[src/rtl/impulse_detector.sv]
// Impulse detector: tracks |sample| against a threshold, reports the peak and rise
// length of each impulse with a one-cycle trigger, then ignores input for a refractory window.
module impulse_detector #(
    parameter int HOLD_PWR   = 8,
    parameter int ATTACK_PWR = 8
) (
    input  logic                  clk,
    input  logic                  reset,
    input  logic                  enable,
    input  logic                  in_valid,
    input  logic [26:0]           in_sample,
    input  logic [25:0]           threshold,
    output logic                  trig,
    output logic [25:0]           peak,
    output logic [ATTACK_PWR-1:0] attack_len,
    output logic                  busy,
    output logic [1:0]            state_dbg
);

    typedef enum logic [1:0] {
        IDLE   = 2'd0,
        ATTACK = 2'd1,
        HOLD   = 2'd2
    } state_t;

    // The rise is forced to end on the sample that brings len to its maximum.
    localparam logic [ATTACK_PWR-1:0] LEN_FORCE = {{(ATTACK_PWR-1){1'b1}}, 1'b0};
    localparam logic [HOLD_PWR-1:0]   HCNT_LAST = '1;

    // Stage 1: saturating magnitude
    logic [26:0] neg_sample;
    logic [25:0] abs_sample;
    logic [25:0] mag_r;
    logic        mag_valid;

    assign neg_sample = -in_sample;

    always_comb begin
        abs_sample = in_sample[25:0];
        if (in_sample[26]) begin
            // Only -2^26 negates to a value with bit 26 set.
            abs_sample = neg_sample[26] ? '1 : neg_sample[25:0];
        end
    end

    always_ff @(posedge clk or negedge reset) begin
        if (!reset) begin
            mag_r     <= '0;
            mag_valid <= 1'b0;
        end else begin
            mag_valid <= in_valid;
            if (in_valid) begin
                mag_r <= abs_sample;
            end
        end
    end

    // Stage 2: detection FSM
    state_t                state, state_next;
    logic [25:0]           pk, pk_next;
    logic [ATTACK_PWR-1:0] len, len_next;
    logic [HOLD_PWR-1:0]   hcnt, hcnt_next;
    logic                  trig_next;
    logic [25:0]           peak_next;
    logic [ATTACK_PWR-1:0] attack_len_next;

    always_ff @(posedge clk or negedge reset) begin
        if (!reset) begin
            state      <= IDLE;
            pk         <= '0;
            len        <= '0;
            hcnt       <= '0;
            trig       <= 1'b0;
            peak       <= '0;
            attack_len <= '0;
            busy       <= 1'b0;
        end else begin
            state      <= state_next;
            pk         <= pk_next;
            len        <= len_next;
            hcnt       <= hcnt_next;
            trig       <= trig_next;
            peak       <= peak_next;
            attack_len <= attack_len_next;
            busy       <= (state_next != IDLE);
        end
    end

    always_comb begin
        state_next      = state;
        pk_next         = pk;
        len_next        = len;
        hcnt_next       = hcnt;
        trig_next       = 1'b0;
        peak_next       = peak;
        attack_len_next = attack_len;

        if (!enable) begin
            state_next = IDLE;
            pk_next    = '0;
            len_next   = '0;
            hcnt_next  = '0;
        end else if (mag_valid) begin
            case (state)
                IDLE: begin
                    if (mag_r > threshold) begin
                        state_next = ATTACK;
                        pk_next    = mag_r;
                        len_next   = {{(ATTACK_PWR-1){1'b0}}, 1'b1};
                    end
                end
                ATTACK: begin
                    if (mag_r >= pk) begin
                        pk_next  = mag_r;
                        len_next = len + 1'b1;
                        if (len == LEN_FORCE) begin
                            trig_next       = 1'b1;
                            peak_next       = mag_r;
                            attack_len_next = len + 1'b1;
                            state_next      = HOLD;
                            hcnt_next       = '0;
                        end
                    end else begin
                        trig_next       = 1'b1;
                        peak_next       = pk;
                        attack_len_next = len;
                        state_next      = HOLD;
                        hcnt_next       = '0;
                    end
                end
                HOLD: begin
                    hcnt_next = hcnt + 1'b1;
                    if (hcnt == HCNT_LAST) begin
                        state_next = IDLE;
                    end
                end
                default: begin
                    state_next = IDLE;
                end
            endcase
        end
    end

    assign state_dbg = state;

endmodule

[config.mk]
export PLATFORM = asap7
export DESIGN_NAME = impulse_detector
export DESIGN_NICKNAME = d
export VERILOG_FILES = /design/src/rtl/impulse_detector.sv
export SDC_FILE = /design/constraint.sdc
export NUM_CORES = 1
export LEC_CHECK = 0
export BUFFER_PORTS_ARGS = -buffer_cell BUFx2_ASAP7_75t_R
export CAP_MARGIN = 15
export CORE_ASPECT_RATIO = 1.5
export CORE_MARGIN = 1.5
export CORE_UTILIZATION = 60
export CORNER = BC
export DETAILED_ROUTE_END_ITERATION = 10
export HOLD_SLACK_MARGIN = 15.0
export PLACE_DENSITY = 0.89
export SLEW_MARGIN = 20
export SYNTH_ARGS = -nofsm -noshare
export SYNTH_HDL_FRONTEND = slang
export SYNTH_SLANG_ARGS = --single-unit
[constraint.sdc]
# times in ps, capacitances in fF
create_clock -name clk -period 750 [get_ports clk]
set_input_delay 150 -clock clk [delete_from_list [all_inputs] [get_ports clk]]
set_output_delay 150 -clock clk [all_outputs]
set_load 2 [all_outputs]
[asap7_excerpts/config.mk]
# From asap7/config.mk (excerpt)
# The design's config.mk overrides what is set with ?=.
export DONT_USE_CELLS          = *x1p*_ASAP7* *xp*_ASAP7*
export DONT_USE_CELLS          += SDF* ICG*
export IO_PLACER_H             ?= M4
export IO_PLACER_V             ?= M5
export PLACE_DENSITY ?= 0.60
export MIN_ROUTING_LAYER       ?= M2
export MIN_CLK_ROUTING_LAYER   ?= M4
export MAX_ROUTING_LAYER       ?= M7
[asap7_excerpts/tech.lef]
# From asap7/lef/asap7_tech_1x_201209.lef (excerpt)
LAYER M2
  TYPE ROUTING ;
  DIRECTION HORIZONTAL ;
  WIDTH 0.018 ;
  PITCH 0.045 0.036 ;
END M2
LAYER M3
  TYPE ROUTING ;
  DIRECTION VERTICAL ;
  PITCH 0.036 ;
  WIDTH 0.018 ;
END M3
LAYER M4
  TYPE ROUTING ;
  DIRECTION HORIZONTAL ;
  PITCH 0.048 ;
  WIDTH 0.024 ;
END M4
LAYER M5
  TYPE ROUTING ;
  DIRECTION VERTICAL ;
  PITCH 0.048 ;
  WIDTH 0.024 ;
END M5
LAYER M6
  TYPE ROUTING ;
  DIRECTION HORIZONTAL ;
  PITCH 0.064 ;
  WIDTH 0.032 ;
END M6
LAYER M7
  TYPE ROUTING ;
  DIRECTION VERTICAL ;
  PITCH 0.064 ;
  WIDTH 0.032 ;
  TYPE ROUTING ;
  DIRECTION VERTICAL ;
END M7
# From asap7/lef/asap7sc7p5t_28_R_1x_220121a.lef (excerpt)
SITE asap7sc7p5t
  CLASS CORE ;
  SIZE 0.054 BY 0.270 ;
END asap7sc7p5t
[asap7_excerpts/setRC.tcl]
# From asap7/setRC.tcl (excerpt)
# kohm/um and fF/um, for estimates until the routed wires are extracted.
set_layer_rc -layer M2 -resistance 4.62311E-02 -capacitance 1.84542E-01
set_layer_rc -layer M3 -resistance 3.63251E-02 -capacitance 1.53955E-01
set_layer_rc -layer M4 -resistance 2.03083E-02 -capacitance 1.89434E-01
set_layer_rc -layer M5 -resistance 1.93005E-02 -capacitance 1.71593E-01
set_layer_rc -layer M6 -resistance 1.18619E-02 -capacitance 1.76146E-01
set_layer_rc -layer M7 -resistance 1.25311E-02 -capacitance 1.47030E-01
set_wire_rc -signal -resistance 3.23151E-02 -capacitance 1.73323E-01
set_wire_rc -clock -resistance 5.13971E-02 -capacitance 1.44549E-01
[asap7_excerpts/cells.lib]
/* An excerpt, not the whole library; the values are those that the flow read. It holds, for a
   selection of cell families, the type with the most instances after synthesis of run 1. Some cells
   of the worst setup path after layout of run 1 are included. Delay tables are given for some arcs
   of that path, cut to the rows and columns near its slews and loads. Of an arc's conditions, only
   those that set its delay on the path are kept. All files have the units and conditions of the
   first. Everything else is left out. */
/* asap7/lib/NLDM/asap7sc7p5t_AO_RVT_FF_nldm_211120.lib.gz */
library (asap7sc7p5t_AO_RVT_FF_nldm_211120) {
  delay_model : table_lookup;
  capacitive_load_unit (1,ff);
  leakage_power_unit : "1pW";
  time_unit : "1ps";
  voltage_unit : "1V";
  nom_temperature : 0;
  nom_voltage : 0.77;
  operating_conditions (PVT_0P77V_0C) {
    process : 1;
    temperature : 0;
    voltage : 0.77;
  }
  lu_table_template (delay_template_7x7_x1) {
    variable_1 : input_net_transition;
    variable_2 : total_output_net_capacitance;
  }
  cell (AO21x1_ASAP7_75t_R) {
    area : 0.08748;
    leakage_power () {
      value : 82.0151;
    }
    pin (Y) {
      direction : output;
      function : "(A1 * A2) + (B)";
    }
    pin (A1) {
      direction : input;
      capacitance : 0.620008;
      rise_capacitance : 0.620008;
      fall_capacitance : 0.611597;
    }
    pin (A2) {
      direction : input;
      capacitance : 0.634173;
      rise_capacitance : 0.634173;
      fall_capacitance : 0.634001;
    }
    pin (B) {
      direction : input;
      capacitance : 0.634463;
      rise_capacitance : 0.626818;
      fall_capacitance : 0.634463;
    }
  }
  cell (AOI21x1_ASAP7_75t_R) {
    area : 0.11664;
    pin (Y) {
      direction : output;
      function : "(!A1 * !B) + (!A2 * !B)";
      timing () {
        related_pin : "B";
        timing_sense : negative_unate;
        timing_type : combinational;
        when : "(A1 * !A2)";
        cell_rise (delay_template_7x7_x1) {
          index_1 ("10, 20");
          index_2 ("0.36, 0.72, 1.44");
          values ( \
            "8.05003, 9.04459, 10.9626", \
            "10.1169, 11.4443, 13.8547" \
          );
        }
      }
    }
    pin (A1) {
      direction : input;
      capacitance : 1.23979;
      rise_capacitance : 1.22328;
      fall_capacitance : 1.23979;
    }
    pin (A2) {
      direction : input;
      capacitance : 1.08977;
      rise_capacitance : 1.08884;
      fall_capacitance : 1.08977;
    }
    pin (B) {
      direction : input;
      capacitance : 1.24162;
      rise_capacitance : 1.24162;
      fall_capacitance : 1.23913;
    }
  }
}
/* asap7/lib/NLDM/asap7sc7p5t_INVBUF_RVT_FF_nldm_220122.lib.gz */
library (asap7sc7p5t_INVBUF_RVT_FF_nldm_211120) {
  cell (INVx1_ASAP7_75t_R) {
    area : 0.04374;
    leakage_power () {
      value : 32.6162;
    }
    pin (Y) {
      direction : output;
      function : "!A";
    }
    pin (A) {
      direction : input;
      capacitance : 0.683716;
      rise_capacitance : 0.683678;
      fall_capacitance : 0.683716;
    }
  }
}
/* asap7/lib/NLDM/asap7sc7p5t_OA_RVT_FF_nldm_211120.lib.gz */
library (asap7sc7p5t_OA_RVT_FF_nldm_211120) {
  lu_table_template (delay_template_7x7_x1) {
    variable_1 : input_net_transition;
    variable_2 : total_output_net_capacitance;
  }
  cell (OA211x2_ASAP7_75t_R) {
    area : 0.11664;
    pin (Y) {
      direction : output;
      function : "(A1 * B * C) + (A2 * B * C)";
      timing () {
        related_pin : "A2";
        timing_sense : positive_unate;
        timing_type : combinational;
        cell_fall (delay_template_7x7_x1) {
          index_1 ("10, 20");
          index_2 ("1.44, 2.88, 5.76");
          values ( \
            "23.5575, 26.3436, 30.8953", \
            "26.6167, 29.4031, 33.9049" \
          );
        }
      }
    }
    pin (A1) {
      direction : input;
      capacitance : 0.541166;
      rise_capacitance : 0.536639;
      fall_capacitance : 0.541166;
    }
    pin (A2) {
      direction : input;
      capacitance : 0.570419;
      rise_capacitance : 0.570067;
      fall_capacitance : 0.570419;
    }
    pin (B) {
      direction : input;
      capacitance : 0.437017;
      rise_capacitance : 0.437017;
      fall_capacitance : 0.430291;
    }
    pin (C) {
      direction : input;
      capacitance : 0.447261;
      rise_capacitance : 0.447261;
      fall_capacitance : 0.439142;
    }
  }
}
/* asap7/lib/NLDM/asap7sc7p5t_SIMPLE_RVT_FF_nldm_211120.lib.gz */
library (asap7sc7p5t_SIMPLE_RVT_FF_nldm_250407) {
  lu_table_template (delay_template_7x7) {
    variable_1 : input_net_transition;
    variable_2 : total_output_net_capacitance;
  }
  cell (OR4x1_ASAP7_75t_R) {
    area : 0.10206;
    pin (Y) {
      direction : output;
      function : "(A) + (B) + (C) + (D)";
      timing () {
        related_pin : "A";
        timing_sense : positive_unate;
        timing_type : combinational;
        cell_fall (delay_template_7x7) {
          index_1 ("10, 20");
          index_2 ("1.44, 2.88");
          values ( \
            "25.6279, 30.3266", \
            "28.3186, 33.0125" \
          );
        }
      }
    }
    pin (A) {
      direction : input;
      capacitance : 0.65693;
      rise_capacitance : 0.65693;
      fall_capacitance : 0.65538;
    }
    pin (B) {
      direction : input;
      capacitance : 0.613645;
      rise_capacitance : 0.602144;
      fall_capacitance : 0.613645;
    }
    pin (C) {
      direction : input;
      capacitance : 0.612334;
      rise_capacitance : 0.599666;
      fall_capacitance : 0.612334;
    }
    pin (D) {
      direction : input;
      capacitance : 0.630443;
      rise_capacitance : 0.61667;
      fall_capacitance : 0.630443;
    }
  }
  cell (XNOR2x2_ASAP7_75t_R) {
    area : 0.16038;
    pin (Y) {
      direction : output;
      function : "(A * B) + (!A * !B)";
      timing () {
        related_pin : "B";
        timing_sense : negative_unate;
        timing_type : combinational;
        when : "!A";
        cell_fall (delay_template_7x7) {
          index_1 ("5, 10, 20");
          index_2 ("1.44, 2.88");
          values ( \
            "24.56, 27.1547", \
            "25.7601, 28.3497", \
            "27.6704, 30.2613" \
          );
        }
      }
    }
    pin (A) {
      direction : input;
      capacitance : 1.08224;
      rise_capacitance : 1.07583;
      fall_capacitance : 1.08224;
    }
    pin (B) {
      direction : input;
      capacitance : 1.01434;
      rise_capacitance : 1.01434;
      fall_capacitance : 0.918217;
    }
  }
}
/* asap7/lib/NLDM/asap7sc7p5t_SEQ_RVT_FF_nldm_220123.lib */
library (asap7sc7p5t_SEQ_RVT_FF_nldm_220123) {
  cell (DFFASRHQNx1_ASAP7_75t_R) {
    area : 0.37908;
    leakage_power () {
      value : 190.671;
    }
    pin (QN) {
      direction : output;
      function : "IQN";
    }
    pin (CLK) {
      direction : input;
      capacitance : 0.503152;
      rise_capacitance : 0.503152;
      fall_capacitance : 0.502958;
    }
    pin (D) {
      direction : input;
      capacitance : 0.623429;
      rise_capacitance : 0.623429;
      fall_capacitance : 0.620511;
    }
    pin (RESETN) {
      direction : input;
      capacitance : 0.802909;
      rise_capacitance : 0.802909;
      fall_capacitance : 0.800303;
    }
    pin (SETN) {
      direction : input;
      capacitance : 1.16446;
      rise_capacitance : 1.16211;
      fall_capacitance : 1.16446;
    }
    ff (IQN,IQNN) {
      clear : "!SETN";
      clocked_on : "CLK";
      next_state : "!D";
      preset : "!RESETN";
    }
  }
}
# Cells and area after synthesis of run 1, for the excerpt's cell types
[synth_cell_usage] cell_type="DFFASRHQNx1" count=107 area_um2=40.562
[synth_cell_usage] cell_type="INVx1" count=100 area_um2=4.374
[synth_cell_usage] cell_type="AO21x1" count=53 area_um2=4.636
[synth_cell_usage] cell_type="XNOR2x2" count=46 area_um2=7.377
[synth_cell_usage] cell_type="OA211x2" count=41 area_um2=4.782
[synth_cell_usage] cell_type="OR4x1" count=8 area_um2=0.816
[synth_cell_usage] cell_type="AOI21x1" count=6 area_um2=0.700
[synth_cell_usage] cell_type="other types (33)" count=357 area_um2=38.608
[synth_cell_usage] cell_type="total" count=718 area_um2=101.856

# Cell delays on the worst setup path of the routed design of run 1
# Loads are pin plus wire capacitance. Wire resistance can move a delay away from a plain table lookup.
[layout_path_start] path_kind="input-to-reg" input_arrival_ps=150.0
[layout_arcs] cell_type="BUFx2" pins="A->Y" edges="rise->rise" wire_delay_in_ps=0.1 input_slew_ps=0.5 output_load_fF=1.81 arc_delay_ps=12.0 t_out_ps=162.1
[layout_arcs] cell_type="XNOR2x2" pins="B->Y" edges="rise->fall" wire_delay_in_ps=0.1 input_slew_ps=8.7 output_load_fF=2.23 arc_delay_ps=26.8 t_out_ps=189.0
[layout_arcs] cell_type="OR4x1" pins="B->Y" edges="fall->fall" wire_delay_in_ps=0.1 input_slew_ps=11.1 output_load_fF=0.81 arc_delay_ps=25.2 t_out_ps=214.4
[layout_arcs] cell_type="OR3x1" pins="C->Y" edges="fall->fall" wire_delay_in_ps=0.1 input_slew_ps=10.4 output_load_fF=2.44 arc_delay_ps=26.0 t_out_ps=240.5
[layout_arcs] cell_type="OR4x1" pins="A->Y" edges="fall->fall" wire_delay_in_ps=0.6 input_slew_ps=17.7 output_load_fF=2.20 arc_delay_ps=30.0 t_out_ps=271.1
[layout_arcs] cell_type="OA211x2" pins="A2->Y" edges="fall->fall" wire_delay_in_ps=0.3 input_slew_ps=18.0 output_load_fF=1.99 arc_delay_ps=27.0 t_out_ps=298.4
[layout_arcs] cell_type="OA211x2" pins="C->Y" edges="fall->fall" wire_delay_in_ps=0.1 input_slew_ps=12.8 output_load_fF=0.98 arc_delay_ps=28.6 t_out_ps=327.2
[layout_arcs] cell_type="AO211x2" pins="B->Y" edges="fall->fall" wire_delay_in_ps=0.1 input_slew_ps=9.9 output_load_fF=48.97 arc_delay_ps=67.0 t_out_ps=394.2
[layout_arcs] cell_type="OA211x2" pins="B->Y" edges="fall->fall" wire_delay_in_ps=2.2 input_slew_ps=140.3 output_load_fF=1.29 arc_delay_ps=60.8 t_out_ps=457.3
[layout_arcs] cell_type="AOI21x1" pins="B->Y" edges="fall->rise" wire_delay_in_ps=0.1 input_slew_ps=14.4 output_load_fF=0.71 arc_delay_ps=10.1 t_out_ps=467.4
[layout_path_end] arrival_time_ps=467.5 required_time_ps=785.8 setup_slack_ps=318.3

==> impl_results.md, run 1 <==
* Status: finished, final reports clean
* Placed insts at 982
* Total CTS buffers at 9
* Share of layout cells above drive strength 1 at 33.9%
* Area occupied by multi-input gates at 52.4 um2
* Slew at the pin with the worst max-slew slack at 223 ps
* Antenna viol nets, final at 0
* Tot GR Track Use at 8.74%
* Minimum clock period at 432 ps
* WL M4 at 174 um
* DP Wirelength at 1460 um
* Leak at 56.6 nW
* Syn avg cell area at 0.142 um2
* Fin Setup TNS at 0 ps
* Nets@finish at 934
* Io pins at 95
* Synth cell types at 40
* Post-CTS setup buffers at 0
* Detailed-route DRC error count at 0
* Internal Power at 0.000411 W
* Fmax achieved at 2.32 GHz
* Clock Sinks at 107
* Clk slew on worst S/H paths at 24 ps
* Max H-tree Level at 3
* FF+latch area at 40.6 um2
* Critical path fanouts, max at 35
* CTS resizes at 0
* Most frequent cells in the layout: DFFASRHQNx1, TIEHIx1, INVx1, BUFx2, AO21x1
* Detailed-route via count at 7077
* Fin cells at 998
* P per Cell Area at 5830 nW/um2
* Via/cell ratio at 7.09
* Sequential power share at 40.7%
* CTS Root Cell: BUFx4
* DRT M2 WL at 603 um
* RePlAce Congestion at 0.551
* Routed length per instance at 1.85 um
* Worst hold path class: flip-flop to flip-flop
* Area growth, synth to finish at 12.6%
* CTS tree: done
* Kind of critical path: primary input to flip-flop
* Seq/Total Area, Yosys at 39.8%
* Clock latency on the worst-skew pair at 51 ps
* Post-Route WL at 1850 um
* Hold WS at 39.2 ps
* Synth Cell Area at 102 um2
* Largest net degree at the start of global routing at 65
* Slew margin rel. at 30.2%
* First-pass GRT wire length at 3040 um
* Row Count at 58
* Final worst path period share at 57.6%
* CP Capture Type: flip-flop
* Fillers at 875
* Die width at 13.6 um
* Startpoint Class: primary input
* CP required at 786 ps
* Post-synthesis async set-or-reset flop share at 100%
* # port buffers at 94
* Data arrival, critical path at 467 ps
* Routed wl M3 at 1010 um
* Global route total overflow at 0
* Switching share of power at 38.5%
* Predominant post-synthesis flop cell: DFFASRHQNx1
* Clock power frac at 17.8%
* Post-cts hold buffer count at 0
* Tot Pwr at 0.000669 W
* Antenna cells at 0
* CORE AREA at 166 um2
* Die height at 19.0 um
* Bufs on Longest Clock Path at 2
* Vias in the first global route at 6499
* P_sw at 0.000258 W
* Initial core utilization at 61.5%
* Logic pwr share at 41.5%
* Synthesized instance count at 718
* RSZ-0062 raised after global routing: false
* Max Transition Viols Final at 0
* Worst Skew at 5.19 ps
* Die area at 259 um2
* Max VDD drop at 2.77 mV
* Syn. warnings at 1
* Final hold violation count at 0
* Initial DRC Count at 204
* Final setup violation count at 0
* Max cap viols at 0
* DR pass1 iterations at 4
* #FFs+latches synth at 107
-- path summary, 6_finish.rpt --
path | start | endpoint | slack, ps | cells past startpoint
min in group asynchronous | reset | mag_r[21] | 117 | 1
hold / removal | pk[3] | pk[3] | 39 | 1
setup / recovery | threshold[22] | len[2] | 318 | 10
max in group asynchronous | reset | len[2] | 507 | 2
hold reg to reg | pk[3] | pk[3] | 39 | 1
setup reg to reg | mag_r[25] | peak[13] | 343 | 10
-- critical path, stage by stage --
cell,delay (ps)
BUFx2,12
XNOR2x2,27
OR4x1,25
OR3x1,26
OR4x1,30
OA211x2,27
OA211x2,29
AO211x2,67
OA211x2,61
AOI21x1,10
-- flip-flops by register name (all words and copies together), names as in the netlist --
| register | flops |
|---|---|
| mag_valid | 1 |
| hcnt | 8 |
| pk | 26 |
| busy | 1 |
| len | 8 |
| trig | 1 |
| mag_r | 26 |
| peak | 26 |
| state_dbg | 2 |
| attack_len | 8 |
-- power groups by stage --
stage	clock network, W	logic [W]	registers (W)
after CTS	0.000120	0.000277	0.000272
after global routing	0.000125	0.000290	0.000276
after detailed placement	0	0.000277	0.000278
final	0.000119	0.000277	0.000273
after global placement	0	0.000274	0.000277
after floorplan	0	0.000238	0.000257
-- metal layers --
layer	vias up	track usage [%]	share of wire, %
M2	3883	18.6	33
M3	436	19.1	54
M1	2693	-	-
M5	0	2.47	3.5
M4	65	2.10	9.4
M7	-	0	0
M6	0	0	0
-- cells in the mapped netlist (3+ instances only) --
cell	n	area share (%)
AOI21x1	6	0.69
OA211x2	41	4.7
OA21x2	27	2.7
AND2x2	31	2.7
NOR2x1	15	1.3
OA22x2	4	0.57
BUFx2	43	3.1
AO21x1	53	4.6
OR5x1	8	0.92
AO221x1	6	0.86
AND3x1	19	1.6
INVx1	100	4.3
AOI211x1	3	0.52
OR3x1	25	2.1
AND4x1	4	0.40
OAI21x1	11	1.3
DFFASRHQNx1	107	40
AO22x1	8	1.0
NAND2x1	35	3.0
OAI22x1	32	4.6
BUFx3	9	0.77
MAJx2	7	0.90
OR4x1	8	0.80
AO32x1	4	0.46
OR2x2	11	0.94
XNOR2x2	46	7.2
AOI22x1	30	4.3
XOR2x2	9	1.4
-- metrics by stage --
stage	worst slack [ps]	util [%]	cell area, um2
final	318	69.2	115
after global routing	312	69.2	115
after CTS	318	69.2	115
after detailed placement	266	68.0	113
after global placement	265	67.9	113
after floorplan	329	-	106
-- area by class of cell --
cell class              instances  area share [%]
multi-input cells             453            45.7
tie cells                     107            4.08
clock buffers                  12            1.17
flip-flops and latches        107            35.4
inverters                     101            3.86
clock inverters                 4           0.508
well taps                     116            2.95
repair buffers                 98            6.41
-- cells by family (layout without fill, tap and decap cells) --
kind of cell	after synthesis	in the layout	synth area share, %
xor+xnor	55	55	8.66
compound gates	231	231	27.4
fa+ha+maj	7	7	0.902
other cells	1	107	0.0429
flops	107	107	39.8
simple gates	160	160	14.4
buf+inv	157	215	8.72
Note: power is estimated with default switching activity, not from simulation.
==> run 2, diff against run 1 <==
ABC_AREA = 1   (was default)
CORE_UTILIZATION = 55   (was 60)
PLACE_DENSITY = 0.85   (was 0.89)
clock period = 385 ps   (was 750 ps; I/O delays follow)
==> run 2 against run 1 <==
Sequential cell count unchanged; clock power rose by 96%; critical path depth is 3 higher; core utilization fell by 8.5 points; critical endpoint is now peak[9]; die area up 40%; first-iteration DRC count fell by 38%; synthesized cell count up 59%.
==> impl_results.md, run 2 <==
* Worst hold path class: primary input to async pin
* Final worst path period share at 82.1%
* #FFs+latches synth at 107
* Top cells by count, synth: NAND2x1, INVx1, NOR2x1
* Post-CTS setup buffers at 0
* Leak at 79.7 nW
* Final hold violation count at 0
* Antenna viol nets, final at 0
* Top-count cell post-synth: NAND2x1
* CTS tree: done
* Final setup violation count at 0
* Reg2Reg Setup Slack at 69 ps
* Fmax achieved at 3.16 GHz
* Synth top area cells: DFFASRHQNx1, NAND2x1, NOR2x1, AOI21x1, XOR2x2
* Detailed-route DRC error count at 0
* Fin util at 60.7%
* Via/cell ratio at 6.28
* Reg2Reg Depth at 13
* Die area at 362 um2
* CP Capture Type: flip-flop
* Kind of critical path: flip-flop to flip-flop
* CTS resizes at 0
* RePlAce Congestion at 0.547
* Initial core utilization at 55.5%
* Tot Pwr at 0.00179 W
* CORE AREA at 253 um2
* R2R Path End: peak[9]
* Share of the synthesized area in the top cell type at 28.9%
* Most frequent cells in the layout: NAND2x1, INVx1, NOR2x1, AOI21x1
* Tot GR Track Use at 8.55%
* Clock latency on the worst-skew pair at 53 ps
* Antenna cells at 0
* P per Cell Area at 11600 nW/um2
* Detailed-route via count at 9165
* Registers with the most flip-flops: mag_r (26), peak (26), pk (26)
* Synth Cell Area at 140 um2
* CTS Root Cell: BUFx4
* Row Count at 72
* Clk slew on worst S/H paths at 24 ps
* Die width at 16.0 um
* Critical path fanouts, max at 35
* Die height at 22.6 um
* Routed length per instance at 1.70 um
* Synthesized instance count at 1144
* Status: finished, final reports clean
* DP Wirelength at 2050 um
* Nets@finish at 1368
* Vias in the first global route at 8783
* Post-cts hold buffer count at 0
* Post-Route WL at 2490 um
* M2 Usage GRT at 16.8%
* Startpoint Class: flip-flop
* Slew at the pin with the worst max-slew slack at 168 ps
* Seq/Total Area, Yosys at 28.9%
* Max Transition Viols Final at 0
* Max VDD drop at 3.22 mV
* Clock Sinks at 107
* M3 Track Usage GR at 20.1%
* CP required at 424 ps
* GR peak layer: M3
* Data arrival, critical path at 355 ps
* Minimum clock period at 316 ps
* Predominant post-synthesis flop cell: DFFASRHQNx1
* Global route total overflow at 0
* Synth cell types at 33
* Max cap viols at 0
* Commonest non-fill, non-tap cell in the layout: NAND2x1
* # port buffers at 94
* Critical R2R Launch: mag_r[23]
* Syn. warnings at 1
* Share of layout cells above drive strength 1 at 21.5%
* Final instance area at 154 um2
* Area growth, synth to finish at 9.38%
* RSZ-0062 raised after global routing: false
* Post-synthesis async set-or-reset flop share at 100%
* M4 Usage GRT at 1.89%
* First-pass GRT wire length at 4110 um
* Io pins at 95
* Bufs on Longest Clock Path at 2
* Cell taking the most area after synthesis: DFFASRHQNx1
* Largest net degree at the start of global routing at 88
* Post-Place Cell Area at 152 um2
* Initial DRC Count at 126
* Worst Skew at 5.03 ps
* Syn avg cell area at 0.123 um2
* Max H-tree Level at 3
* DR pass1 iterations at 3
* Slew margin rel. at 47.5%
* Fin Setup TNS at 0 ps
* Total CTS buffers at 9
run 2: changes by cell type in the layout (fill, tap and decap cells not counted), moves of 31 or more:
cell     change
OAI22x1     -31
NOR2x1     +148
XOR2x2      +48
OA211x2     -41
NAND2x1    +163
OAI21x1     +43
AOI21x1    +110
INVx1       +72
run 2: metrics by stage:
step | setup WS, ps | hold WS [ps] | instances
final | 68.8 | 30.0 | 1460
after floorplan | 114 | 37.0 | 1250
after global placement | 79.6 | 38.4 | 1444
after global routing | 60.1 | 28.1 | 1460
after CTS | 75.0 | 29.9 | 1460
after detailed placement | 76.2 | 38.8 | 1444
run 2: worst max-delay path, cell delays in order, from the launching register on:
cell and delay [ps]:
DFFASRHQNx1 71, INVx3 16, NOR2x2 10, NOR2x1 10, NAND2x1 12, NOR2x2 11, INVx1 8, OAI21x1 12
AOI21x1 16, AOI21x1 19, NOR2x2 32, NAND2x2 21, INVx5 24, AOI21x1 16
run 2: cell type report:
type                    count  area (um2)
inverters                 177        7.87
well taps                 144        4.20
repair buffers            111        8.51
fillers                  1338        99.4
clock inverters             7        1.14
multi-input cells         798        85.7
flip-flops and latches    107        40.6
tie cells                 107        4.68
clock buffers               9       0.919
run 2: metal layers:
metal  vias up  wire length (um)
M4          52               189
M2        5006               827
M7           -                 0
M1        3741                 -
M5           0                68
M6           0                 0
M3         366              1400
run 2: how the worst max path moves through the flow:
| stage | start | endpoint | slack [ps] |
|---|---|---|---|
| CTS | mag_r[23] | peak[9] | 75 |
| global placement | in_sample[0] | mag_r[1] | 80 |
| floorplan | in_sample[1] | mag_r[0] | 114 |
| global route | mag_r[23] | peak[9] | 60 |
| detailed placement | in_sample[0] | mag_r[1] | 76 |
| finish | mag_r[23] | peak[9] | 69 |
run 2: cell families (layout without fill, tap and decap cells):
group	Yosys count	in the layout	synth area share [%]
buf+inv	238	304	10.1
compound gates	245	245	19.8
simple gates	459	459	30.4
other cells	1	107	0.0311
flops	107	107	28.9
xor+xnor	94	94	10.8
run 2: where the power goes:
part	switching, W	internal, W	leakage, nW
Combinational	0.000574	0.000397	66.3
Sequential	0.0000863	0.000496	12.1
Clock	0.000161	0.0000721	1.25
==> run 3, diff against run 2 <==
clock period = 290 ps   (was 385 ps; I/O delays follow)
==> run 3 against run 2 <==
Register-to-register slack worse by 62 ps; largest cell class unchanged; core utilization is 0.97 points higher; sequential share of layout area is 0.42 points lower; wire length is 4.1% higher; total power is 34% higher; final area is 1.6% higher; clock skew is 0.48 ps lower; combinational power is 37% higher; die area stayed put; non-clock buffer count is 27 higher; cell count is 1.8% higher; clock power is 29% higher.
==> impl_results.md, run 3 (synthesis gave the netlist of run 2 again) <==
* Status: finished, final reports clean
* CTS tree: done
* CP Capture Type: flip-flop
* Hold depth at 3
* Data arrival, critical path at 321 ps
* Clock Sinks at 107
* Die width at 16.0 um
* Pre-CTS setup slack at 16.2 ps
* Share of layout cells above drive strength 1 at 23.1%
* DP Wirelength at 2150 um
* Post-Route WL at 2590 um
* Commonest non-fill, non-tap cell in the layout: NAND2x1
* Clock latency on the worst-skew pair at 52 ps
* CORE AREA at 253 um2
* Die area at 362 um2
* Post-CTS setup buffers at 0
* Worst hold path class: primary input to flip-flop
* Max Transition Viols Final at 0
* Detailed-route DRC error count at 0
* Startpoint Class: flip-flop
* Antenna cells at 0
* Tot GR Track Use at 8.80%
* Fin util at 61.7%
* Most frequent cells in the layout: NAND2x1, INVx1, NOR2x1, AOI21x1
* Final Worst Setup Slack at 6.73 ps
* CTS Root Cell: BUFx4
* Initial DRC Count at 89
* RSZ-0062 raised after global routing: false
* Crit-path cells: XNOR2x2 -> NAND2x2 -> NOR2x2 -> NAND2x2 -> INVx1 -> AOI21x1 -> NAND2x2 -> BUFx3 -> OA21x2 -> AOI21x1
* Worst path buffer plus inverter count at 2
* Slowest CP cell: DFFASRHQNx1
* Via/cell ratio at 6.22
* Reg2Reg Depth at 10
* Final hold violation count at 0
* Initial core utilization at 55.5%
* Antenna viol nets, final at 0
* Row Count at 72
* Registers with the most flip-flops: mag_r (26), peak (26), pk (26)
* Worst Skew at 4.55 ps
* DR pass1 iterations at 2
* Leak at 82.4 nW
* Slew at the pin with the worst max-slew slack at 119 ps
* Detailed-route via count at 9245
* Final worst path period share at 97.7%
* Critical path fanouts, max at 15
* Fin Setup TNS at 0 ps
* Reg2Reg Setup Slack at 7 ps
* Fin cells at 1487
* P per Cell Area at 15400 nW/um2
* Placed insts at 1471
* Slew margin rel. at 62.7%
* Routed length per instance at 1.74 um
* # port buffers at 94
* Io pins at 95
* Max VDD drop at 4.11 mV
* Minimum clock period at 283 ps
* Nets@finish at 1395
* Area growth, synth to finish at 11.1%
* Post-cts hold buffer count at 0
* Total CTS buffers at 9
* Max cap viols at 0
* Global route total overflow at 0
* Crit. path cell count at 10
* Fmax achieved at 3.53 GHz
* Bufs on Longest Clock Path at 2
* First-pass GRT wire length at 4210 um
* Worst path most repeated cell: NAND2x2
* Delay of the slowest critical-path stage at 73 ps
* CP required at 328 ps
* Clk slew on worst S/H paths at 24 ps
* RePlAce Congestion at 0.567
* Vias in the first global route at 9048
* Worst path top cell family by delay: flip-flops
* Max H-tree Level at 3
* CTS resizes at 0
* Final setup violation count at 0
* Die height at 22.6 um
* Kind of critical path: flip-flop to flip-flop
* Largest net degree at the start of global routing at 36
[run 3: changes by cell type in the layout (fill, tap and decap cells not counted), sizes merged]
cell     delta
BUF        +28
CKINVDC     -2
INV         +1
[run 3: stage by stage]
step | total power (W) | hold slack, ps | instance area, um2
floorplan | 0.00188 | 37.0 | 145
global placement | 0.00210 | 38.3 | 154
detailed placement | 0.00212 | 38.8 | 154
CTS | 0.00241 | 17.0 | 156
global route | 0.00249 | 15.4 | 156
finish | 0.00240 | 18.1 | 156
[run 3: final timing paths]
kind | start | endpoint
worst max-delay path | mag_r[25] | attack_len[6]
worst min-delay path | in_sample[0] | mag_r[0]
worst max register to register | mag_r[25] | attack_len[6]
worst min register to register | peak[25] | peak[25]
max in group asynchronous | reset | pk[24]
min in group asynchronous | reset | mag_r[2]
[run 3: area by class of cell]
type | count | area (um2)
clock buffers | 10 | 0.991
well taps | 144 | 4.20
multi-input cells | 798 | 85.7
fillers | 1375 | 96.9
clock inverters | 6 | 0.583
inverters | 177 | 7.87
tie cells | 107 | 4.68
flip-flops and latches | 107 | 40.6
repair buffers | 138 | 11.5
[run 3: worst register-to-register path, delay by kind of cell (launching register included)]
kind / cells / stage delay (ps)
xor gates and xnor gates: 1 / 36
and+or+nand+nor: 4 / 60
buffers and inverters: 2 / 41
AOI/OAI and AO/OA: 3 / 59
DFF: 1 / 73
[run 3: metal layers]
metal  share of wire (%)  GRT usage (%)  wire length (um)  vias to the layer above
M1                     -              -                 -                     3796
M2                    34           17.3               882                     5029
M3                    56           20.8              1450                      363
M4                   7.1           1.94               185                       57
M5                   2.6           2.10                67                        0
M6                     0              0                 0                        0
M7                     0              0                 0                        -
[run 3: where the power goes]
part	switching [W]	total (W)	internal, W
Combinational	0.000778	0.00133	0.000551
Clock	0.000206	0.000301	0.0000954
Sequential	0.000110	0.000769	0.000659
Total	0.00109	0.00240	0.00131
